--- src/rtl/muldiv_unit_pkg.sv ---
// Shared execute-stage types for the integer multiply/divide engine:
// word and decoded-op types, engine FSM states, and op-class helpers.
package muldiv_unit_pkg;

    typedef logic [31:0] word_t;

    typedef enum logic [3:0] {
        OP_NOP,
        OP_ADD,
        OP_SUB,
        OP_AND,
        OP_OR,
        OP_SLT,
        OP_MULT,
        OP_MULTU,
        OP_DIV,
        OP_DIVU,
        OP_MFHI,
        OP_MFLO
    } decoded_op_t;

    typedef enum logic [2:0] {
        IDLE,
        MUL,
        DIV,
        FIX,
        DONE
    } muldiv_state_t;

    localparam int MUL_LAT_DEFAULT   = 3;
    localparam int DIV_ITERS_DEFAULT = 32;

    function automatic logic is_muldiv_op(input decoded_op_t op);
        return op inside {OP_MULT, OP_MULTU, OP_DIV, OP_DIVU};
    endfunction

    function automatic logic is_mul_op(input decoded_op_t op);
        return op inside {OP_MULT, OP_MULTU};
    endfunction

    function automatic logic is_signed_op(input decoded_op_t op);
        return op inside {OP_MULT, OP_DIV};
    endfunction

endpackage

--- src/rtl/muldiv_unit_if.sv ---
// Execute-stage functional unit <-> mul/div engine connection.
// master = functional unit side, slave = engine side.
interface muldiv_unit_if;
    import muldiv_unit_pkg::*;

    logic        flushE;
    logic        first_cycleE;
    logic        multen;
    decoded_op_t mult_op;
    word_t       multsrca;
    word_t       multsrcb;
    word_t       hi;
    word_t       lo;
    logic        multok;

    modport master (
        output flushE, first_cycleE, multen, mult_op, multsrca, multsrcb,
        input  hi, lo, multok
    );

    modport slave (
        input  flushE, first_cycleE, multen, mult_op, multsrca, multsrcb,
        output hi, lo, multok
    );

endinterface

--- src/rtl/muldiv_unit_div_step.sv ---
// One restoring radix-2 division iteration on unsigned magnitudes.
// The trial remainder is 33 bits so divisors with bit 31 set still work.
module muldiv_unit_div_step
    import muldiv_unit_pkg::*;
(
    input  word_t rem,
    input  word_t q,
    input  word_t divisor,
    output word_t rem_nxt,
    output word_t q_nxt
);

    logic [32:0] trial;
    logic [32:0] diff;
    logic        fits;

    assign trial   = {rem, q[31]};
    assign diff    = trial - {1'b0, divisor};
    assign fits    = ~diff[32];
    assign rem_nxt = fits ? diff[31:0] : trial[31:0];
    assign q_nxt   = {q[30:0], fits};

endmodule

--- src/rtl/muldiv_unit.sv ---
// Multi-cycle MULT/MULTU/DIV/DIVU engine returning HI/LO with a registered
// completion flag; one operation at a time, restartable and flushable.
module muldiv_unit
    import muldiv_unit_pkg::*;
#(
    parameter int MUL_LAT   = MUL_LAT_DEFAULT,
    parameter int DIV_ITERS = DIV_ITERS_DEFAULT
) (
    input logic           clk,
    input logic           reset,
    muldiv_unit_if.slave  bus
);

    localparam int CNT_MAX = (DIV_ITERS > MUL_LAT) ? DIV_ITERS : MUL_LAT;
    localparam int CNT_W   = $clog2(CNT_MAX + 1);

    muldiv_state_t     state, state_nxt;
    logic [CNT_W-1:0]  cnt, cnt_nxt;
    logic              start;
    logic              load, step, wr_mul, wr_div;

    word_t             hi_q, lo_q;
    logic              ok_q;

    word_t             srca_p0, srcb_p0;
    logic              sgn_p0;
    word_t             rem_p1, q_p1, dvsr_p1;
    word_t             rem_step, q_step;

    logic signed [32:0] mul_a_p0, mul_b_p0;
    logic signed [63:0] prod_p0;
    logic signed [63:0] prod_tap;
    logic [63:0]        div_res;

    function automatic word_t magnitude(input word_t v, input logic sgn);
        return (sgn && v[31]) ? -v : v;
    endfunction

    // Divide-by-zero bypasses the sign fix so the result is deterministic.
    function automatic logic [63:0] fix_result(input word_t q, input word_t rem,
                                               input word_t a, input word_t b,
                                               input logic sgn);
        word_t qf, rf;
        if (b == '0) begin
            return {a, 32'hFFFF_FFFF};
        end
        qf = (sgn && (a[31] ^ b[31])) ? -q : q;
        rf = (sgn && a[31]) ? -rem : rem;
        return {rf, qf};
    endfunction

    assign start = bus.multen & bus.first_cycleE & ~bus.flushE & is_muldiv_op(bus.mult_op);

    always_comb begin
        state_nxt = state;
        cnt_nxt   = cnt;
        load      = 1'b0;
        step      = 1'b0;
        wr_mul    = 1'b0;
        wr_div    = 1'b0;
        if (bus.flushE) begin
            state_nxt = IDLE;
            cnt_nxt   = '0;
        end else if (start) begin
            load      = 1'b1;
            cnt_nxt   = '0;
            state_nxt = is_mul_op(bus.mult_op) ? MUL : DIV;
        end else begin
            unique case (state)
                MUL: begin
                    if (cnt == CNT_W'(MUL_LAT - 2)) begin
                        wr_mul    = 1'b1;
                        state_nxt = DONE;
                        cnt_nxt   = '0;
                    end else begin
                        cnt_nxt = cnt + CNT_W'(1);
                    end
                end
                DIV: begin
                    step = 1'b1;
                    if (cnt == CNT_W'(DIV_ITERS - 1)) begin
                        state_nxt = FIX;
                        cnt_nxt   = '0;
                    end else begin
                        cnt_nxt = cnt + CNT_W'(1);
                    end
                end
                FIX: begin
                    wr_div    = 1'b1;
                    state_nxt = DONE;
                end
                IDLE, DONE: ;
                default: state_nxt = IDLE;
            endcase
        end
    end

    // Stage p0: operand capture; stage p1: division iteration registers.
    always_ff @(posedge clk) begin
        if (load) begin
            srca_p0 <= bus.multsrca;
            srcb_p0 <= bus.multsrcb;
            sgn_p0  <= is_signed_op(bus.mult_op);
            rem_p1  <= '0;
            q_p1    <= magnitude(bus.multsrca, is_signed_op(bus.mult_op));
            dvsr_p1 <= magnitude(bus.multsrcb, is_signed_op(bus.mult_op));
        end else if (step) begin
            rem_p1  <= rem_step;
            q_p1    <= q_step;
        end
    end

    muldiv_unit_div_step u_div_step (
        .rem     (rem_p1),
        .q       (q_p1),
        .divisor (dvsr_p1),
        .rem_nxt (rem_step),
        .q_nxt   (q_step)
    );

    assign mul_a_p0 = {sgn_p0 & srca_p0[31], srca_p0};
    assign mul_b_p0 = {sgn_p0 & srcb_p0[31], srcb_p0};
    assign prod_p0  = 64'(mul_a_p0) * 64'(mul_b_p0);

    // Retiming stages behind the multiplier; the tap is valid once the
    // counter has walked MUL_LAT-1 cycles from the operand capture.
    if (MUL_LAT == 2) begin : g_mul_comb
        assign prod_tap = prod_p0;
    end else begin : g_mul_pipe
        logic signed [63:0] prod_pipe [MUL_LAT-2];
        always_ff @(posedge clk) begin
            prod_pipe[0] <= prod_p0;
            for (int i = 1; i < MUL_LAT - 2; i++) begin
                prod_pipe[i] <= prod_pipe[i-1];
            end
        end
        assign prod_tap = prod_pipe[MUL_LAT-3];
    end

    assign div_res = fix_result(q_p1, rem_p1, srca_p0, srcb_p0, sgn_p0);

    always_ff @(posedge clk or posedge reset) begin
        if (reset) begin
            state <= IDLE;
            cnt   <= '0;
            hi_q  <= '0;
            lo_q  <= '0;
            ok_q  <= 1'b0;
        end else begin
            state <= state_nxt;
            cnt   <= cnt_nxt;
            ok_q  <= (state_nxt == DONE);
            if (wr_mul) begin
                {hi_q, lo_q} <= prod_tap;
            end else if (wr_div) begin
                {hi_q, lo_q} <= div_res;
            end
        end
    end

    assign bus.hi     = hi_q;
    assign bus.lo     = lo_q;
    assign bus.multok = ok_q;

endmodule

--- src/flat_wrapper.sv ---
// flat-port wrapper written by rule: the top's interface ports become plain ports
module muldiv_unit_flat import muldiv_unit_pkg::*;
#(
    parameter int MUL_LAT   = MUL_LAT_DEFAULT,
    parameter int DIV_ITERS = DIV_ITERS_DEFAULT
)
  (clk, reset, bus_flushE, bus_first_cycleE, bus_multen, bus_mult_op, bus_multsrca, bus_multsrcb, bus_hi, bus_lo, bus_multok);
  muldiv_unit_if bus_i ();
  input logic clk;
  input logic reset;
  input wire logic [$bits(bus_i.flushE)-1:0] bus_flushE;
  input wire logic [$bits(bus_i.first_cycleE)-1:0] bus_first_cycleE;
  input wire logic [$bits(bus_i.multen)-1:0] bus_multen;
  input wire logic [$bits(bus_i.mult_op)-1:0] bus_mult_op;
  input wire logic [$bits(bus_i.multsrca)-1:0] bus_multsrca;
  input wire logic [$bits(bus_i.multsrcb)-1:0] bus_multsrcb;
  output wire logic [$bits(bus_i.hi)-1:0] bus_hi;
  output wire logic [$bits(bus_i.lo)-1:0] bus_lo;
  output wire logic [$bits(bus_i.multok)-1:0] bus_multok;
  assign bus_i.flushE = bus_flushE;
  assign bus_i.first_cycleE = bus_first_cycleE;
  assign bus_i.multen = bus_multen;
  assign bus_i.mult_op = bus_mult_op;
  assign bus_i.multsrca = bus_multsrca;
  assign bus_i.multsrcb = bus_multsrcb;
  assign bus_hi = bus_i.hi;
  assign bus_lo = bus_i.lo;
  assign bus_multok = bus_i.multok;
  muldiv_unit #(.MUL_LAT(MUL_LAT), .DIV_ITERS(DIV_ITERS)) u_core (.clk(clk), .reset(reset), .bus(bus_i));
endmodule
--- config.mk ---
export PLATFORM = ihp-sg13g2
export DESIGN_NAME = muldiv_unit_flat
export DESIGN_NICKNAME = d
export VERILOG_FILES = /design/src/rtl/muldiv_unit_pkg.sv /design/src/rtl/muldiv_unit_if.sv /design/src/rtl/muldiv_unit_div_step.sv /design/src/rtl/muldiv_unit.sv /design/src/flat_wrapper.sv
export SDC_FILE = /design/constraint.sdc
export NUM_CORES = 2
export LEC_CHECK = 0
export ABC_AREA = 1
export BUFFER_PORTS_ARGS = -buffer_cell sg13g2_buf_2
export CORE_AREA = 24 24 541 389
export CTS_BUF_LIST = sg13g2_buf_4 sg13g2_buf_8 sg13g2_buf_16
export DETAILED_ROUTE_END_ITERATION = 10
export DIE_AREA = 0 0 565 413
export PLACE_DENSITY = 0.74
export SKIP_CTS_REPAIR_TIMING = 1
export SYNTH_ARGS = -nofsm -noshare
export SYNTH_HDL_FRONTEND = slang
export SYNTH_SLANG_ARGS = --single-unit
--- constraint.sdc ---
create_clock -name clk -period 9.16 [get_ports clk]
set_input_delay 0.916 -clock clk [delete_from_list [all_inputs] [get_ports clk]]
set_output_delay 0.916 -clock clk [all_outputs]
set_load 0.005 [all_outputs]
# [Word-level counts from Yosys, hierarchy flattened]
# Memories as Yosys holds them, arrays and structs flattened.
# Cells that the tools add are included.
[op_classes] n_addsub=6 mul=1 n_eq_ne=11 muxes=37 bitwise_logic=8 reduce_logical=13
[ops] op="two-way mux 32 bit" count=11
[ops] op="two-way mux 64 bit" count=2
[ops] op="negation 32 bit" count=4
[ops] op="multiplier 33 x 33 -> 64 bit" count=1
[ops] op="subtractor 33 x 32 -> 33 bit" count=1
[ops] op="zero test 32 bit" count=1
[ops] op="two-way mux 6 bit" count=4
[ops] op="two-way mux 1 bit" count=13
[ops] op="two-way mux 3 bit" count=4
[ops] op="case mux 3 bit (4 select lines)" count=1
[ops] op="case mux 6 bit (2 select lines)" count=1
[ops] op="== test 4 x 3 -> 1 bit, second input constant" count=2
[ops] op="== test 4 bit, second input constant" count=2
[ops] op="nonzero test 2 bit" count=4
[ops] op="nonzero test 4 bit" count=2
[ops] op="adder 6 x 1 -> 6 bit, second input constant" count=1
[ops] op="== test 3 x 2 -> 1 bit, second input constant" count=2
[ops] op="== test 3 bit, second input constant" count=2
[ops] op="== test 6 x 1 -> 1 bit, second input constant" count=1
[ops] op="== test 6 x 5 -> 1 bit, second input constant" count=1
[ops] op="AND 1 bit" count=5
[ops] op="logical AND 1 bit" count=4
[ops] op="== test 3 x 1 -> 1 bit, second input constant" count=1
[ops] op="zero test 3 bit" count=1
[ops] op="4 further kinds" count=5
[totals] reg_bits=235 ram_bits=64 inputBits=73 output_inout_bits=65 elab_cells=88 mem_count=1
[memory_table] name="u_core.g_mul_pipe.prod_pipe" words=1 word_bits=64 rd=1 rd_clocked_by_memory_dff=0 wr=1 line="muldiv_unit.sv:130" source="logic signed [63:0] prod_pipe [MUL_LAT-2];"

# [Depth between registers and ports, before layout]
[depth] depth_word=7 ltp_mapped=76 mapped_depth_nobuf=71

# [By module]
# Synthesis repeated with hierarchy kept, for this count alone.
[unflattened] hier_cells=9995 hier_area_um2=110254.7
[modules_own_cells] module="muldiv_unit" instances=1 cells_each=9611 area_each_um2=106713.5 seq_area_each_um2=14549.7
[modules_own_cells] module="muldiv_unit_div_step" instances=1 cells_each=384 area_each_um2=3541.3 seq_area_each_um2=0.0

# [Worst setup path after synthesis]
# Ideal clock, no wire load.
[synth_timing] path_kind="reg-to-reg" from="register u_core.srca_p0[3]" to="memory u_core.g_mul_pipe.prod_pipe[0][62]" setup_ps=118 t_arrival_ps=4422 required_ps=9042 path_slack_ps=4620 stages_incl_launch_ff=58 path_buffers=3 period_less_slack_ps=4540 path_cell_list="dfrbpq_1 buf_16 buf_16 buf_8 nand2_1 xor2_1 a21oi_1 xor2_1 xnor2_1 xor2_1 xnor2_1 inv_1 nor2_1 inv_1 nand3_1 nor2b_1 xor2_1 xor2_1 (+22 left out) nand2_2 nand2_2 nand2_2 nand2_2 nand2_2 nand2_2 nand2_1 nand2_2 nand2_2 nand2_2 nand2_1 nand2_2 nand2_2 nand2_2 nand2_2 nand2_1 nand2_1 nand2_1"
[synth_via] elab_chain_cells=1
[synth_lines] item="start, declared" line="muldiv_unit.sv:25" source="word_t srca_p0, srcb_p0;"
[synth_lines] item="start signal, assigned" line="muldiv_unit.sv:101" source="srca_p0 <= bus.multsrca;"
[synth_lines] item="multiplier 33 x 33 -> 64 bit" line="muldiv_unit.sv:123" source="assign prod_p0 = 64'(mul_a_p0) * 64'(mul_b_p0);"
[synth_lines] item="named net u_core.prod_p0[62]" line="muldiv_unit.sv:31" source="logic signed [63:0] prod_p0;"
[synth_lines] item="end, declared" line="muldiv_unit.sv:130"
# The timed path passes the listed nets, and every way through them passes these cells.

# [Worst setup path after layout]
[layout_timing] from="register u_core.sgn_p0" to="memory u_core.g_mul_pipe.prod_pipe[0][62]"
[layout_via] elab_chain_cells=2 word_cells_on_any_way=3 classes_between="1 x mul; 2 x bitwise"
[layout_lines] item="start, declared" line="muldiv_unit.sv:26" source="logic sgn_p0;"
[layout_lines] item="start signal, assigned" line="muldiv_unit.sv:103" source="sgn_p0 <= is_signed_op(bus.mult_op);"
[layout_lines] item="AND 1 bit, on equally long branches" line="muldiv_unit.sv:121, muldiv_unit.sv:122"
[layout_lines] item="multiplier 33 x 33 -> 64 bit (*)" line="muldiv_unit.sv:123"
[layout_lines] item="named net u_core.prod_p0[62]" line="muldiv_unit.sv:31"
# Mark *: on every way through the listed nets, which the timed path passes. The rest lies on a longest branch.

==> results.sh <==
export IMPL_dpl_instance_area_um2=108000
export IMPL_finalCritPeriodShare_pct=69.3
export IMPL_top_layer_used="Metal5"
export IMPL_fin_skew_ps=13.4
export IMPL_cp_common_cell="nand2_2"
export IMPL_dieWidth_um=565
export IMPL_cpMaxStageDelayCell="nand3_1"
export IMPL_drc_errors=0
export IMPL_netlist_area_um2=108000
export IMPL_cts_max_path_buffers=3
export IMPL_start_util_pct=58.1
export IMPL_drv_fanout=0
export IMPL_root_buffer="buf_16"
export IMPL_min_period_ps=6340
export IMPL_cp_startpoint="u_core.sgn_p0"
export IMPL_critPathBufInv=3
export IMPL_ant_nets=0
export IMPL_dp_hpwl_um=246000
export IMPL_antenna_found_initial=1
export IMPL_tap_cell_count=0
export IMPL_top_level_ports=138
export IMPL_htree_levels=3
export IMPL_critical_path_class="reg2reg"
export IMPL_design_area_um2=110000
export IMPL_maxSlewViolCount=0
export IMPL_overflow=0
export IMPL_clock_fmax_ghz=0.158
export IMPL_clk_latency_ps=290
export IMPL_vias=61800
export IMPL_cp_max_fo=8
export IMPL_fin_tns_setup_ps=0
export IMPL_core_rowCount=95
export IMPL_grt_pass1_wl_um=418000
export IMPL_grt_util_all_layers_pct=15.2
export IMPL_synth_area_per_cell_um2=11.1
export IMPL_grt_max_degree=9
export IMPL_synth_seq_area_share_pct=13.5
export IMPL_drv_cap=0
export IMPL_fp_dieH_um=413
export IMPL_numClockSinks=297
export IMPL_wl_metal2_um=115000
export IMPL_wl_per_cell_um=28.2
export IMPL_cts_tree="done"
export IMPL_cts_buffers_inserted=47
export IMPL_yosys_warnings=1
export IMPL_holdCritPathClass="reg2reg"
export IMPL_worst_pin_slew_ps=770
export IMPL_worstPathArrival_ps=6510
export IMPL_cp_required_ps=9320
export IMPL_cts_clk_slew_worst_paths_ps=30
export IMPL_diodes=0
export IMPL_drt_vias_per_instance=6.10
export IMPL_hold_violations=0
export IMPL_critical_path_top_delay_family="simple AND/OR/NAND/NOR gates"
export IMPL_io_buffers=137
export IMPL_rsz0062_at_grt="no"
export IMPL_wl_metal3_um=151000
export IMPL_die_area_um2=233000
export IMPL_worstHoldStart="u_core.bus.hi[27]"
export IMPL_critical_path_max_stage_delay_ps=430
export IMPL_fin_nets=10200
export IMPL_setup_violations=0
export IMPL_slew_headroom_pct=69.3
export IMPL_wl_metal4_um=15700
export IMPL_dr_pass1_iters=5
export IMPL_postLayoutCoreUtil_pct=59.3
export IMPL_syn_inst=9754
export IMPL_wirelength_um=285000
export IMPL_core_area_um2=186000
export IMPL_end_kind="register"
export IMPL_syn2layout_area_growth_pct=2.09
export IMPL_drive_gt1_share_pct=3.82
export IMPL_outcome="completed"
export IMPL_grt_pass1_vias=59800
export IMPL_synth_seq_cells=297
export IMPL_yosysUniqueCellTypes=36
export IMPL_critPathLaunchType="register"
export IMPL_r2r_start="u_core.sgn_p0"
export IMPL_gp_congestion=0.574
export IMPL_drt_iter0_drc=4222
==> tightest hold or removal path, delay by kind of cell, from the launching register on <==
kind / cells / cell delay, ps
AO/OA/AOI/OAI: 1 / 60
flip-flops: 1 / 170
buffers and inverters: 1 / 40
==> final timing paths <==
kind	endpoint	slack [ps]	depth (start not counted)
setup / recovery	u_core.g_mul_pipe.prod_pipe[0][62]	2820	51
hold / removal	u_core.bus.hi[27]	300	2
setup reg to reg	u_core.g_mul_pipe.prod_pipe[0][62]	2820	51
hold reg to reg	u_core.bus.hi[27]	300	2
max in group asynchronous	u_core.bus.hi[10]	7130	6
min in group asynchronous	u_core.cnt[4]	970	2
==> through the flow <==
| stage | hold slack [ps] | worst slack [ps] | instances |
|---|---|---|---|
| 3_5_place_dp | 291 | 3000 | 10100 |
| 5_1_grt | 312 | 2310 | 10100 |
| 6_report | 300 | 2820 | 10100 |
| 3_3_place_gp | 283 | 3020 | 10100 |
| 2_1_floorplan | 264 | 4620 | 9977 |
| 4_1_cts | 299 | 3010 | 10100 |
==> cells by family (layout without fill, tap and decap cells) <==
kind of cell / after synthesis / in the layout / synth area share (%)
AOI/OAI and AO/OA: 1745 / 1745 / 16.0
and+or+nand+nor: 4000 / 4000 / 29.7
buffers and inverters: 1496 / 1652 / 10.9
muxes: 5 / 5 / 0.0841
DFF: 297 / 297 / 13.5
xor gates and xnor gates: 2210 / 2210 / 29.7
other: 1 / 224 / 0.00673
==> synthesized netlist by cell type <==
cell type,count,share of area [%]
nor2b_2,3,0.035
o21ai_1,529,4.4
nand2b_1,303,2.5
inv_4,3,0.030
tiehi,1,0.0067
a221oi_1,5,0.067
buf_2,136,1.1
buf_4,63,0.85
or2_1,15,0.13
nor3_1,31,0.26
inv_1,946,4.8
and2_1,329,2.8
nor2_1,816,5.5
nand2_2,150,1.5
buf_16,33,1.4
dfrbpq_1,297,13
nor2b_1,214,1.8
a21o_1,320,3.8
nor2_2,15,0.15
xnor2_1,959,13
and3_1,3,0.035
buf_8,42,0.92
nand3_1,314,2.6
a21oi_1,767,6.4
nor4_1,4,0.040
a21oi_2,8,0.11
mux2_1,5,0.084
xor2_1,1251,17
nand2_1,1750,12
a22oi_1,116,1.2
inv_2,16,0.11
nand4_1,33,0.33
buf_1,257,1.7
or2_2,2,0.020
nand2b_2,3,0.040
nand3b_1,15,0.18
==> cells in the final DEF, fill, tap and decap left out, drive strengths merged, types with 31 or more instances in the layout <==
cell type	instances
nand2b	306
a21oi	775
xnor2	959
nand2	1900
tiehi	224
nand3	314
inv	966
nor3	31
nor2b	217
a22oi	116
and2	329
o21ai	529
a21o	320
xor2	1251
nor2	831
dfrbpq	297
buf	686
nand4	33
==> area by class of cell <==
type	instances	area [um2]
Clock buffer	50	2270
Clock inverter	1	5.44
Fill cell	10900	75500
Inverter	965	5300
Multi-Input combinational cell	7960	81500
Sequential cell	297	14500
Tie cell	224	1630
Timing Repair Buffer	636	4860
==> flip-flops by register name (all words and copies together) (netlist names) <==
signal / cells
u_core.cnt: 6
u_core.bus.hi: 32
u_core.q_p1: 32
u_core.srcb_p0: 31
u_core.rem_p1: 32
u_core.bus.lo: 32
u_core.state: 2
u_core.dvsr_p1: 32
u_core.sgn_p0: 1
u_core.bus.multok: 1
u_core.srca_p0: 32
u_core.g_mul_pipe.prod_pipe: 64
==> per-layer routing <==
| metal | vias to the layer above | global-route usage (%) |
|---|---|---|
| Metal4 | 178 | 0.540 |
| Metal1 | 31100 | - |
| Metal2 | 28000 | 29.5 |
| Metal5 | - | 0.442 |
| Metal3 | 2483 | 30.0 |
Power is not shown: default switching activity piles up to over one toggle a cycle in this logic, so the estimate is an artifact.
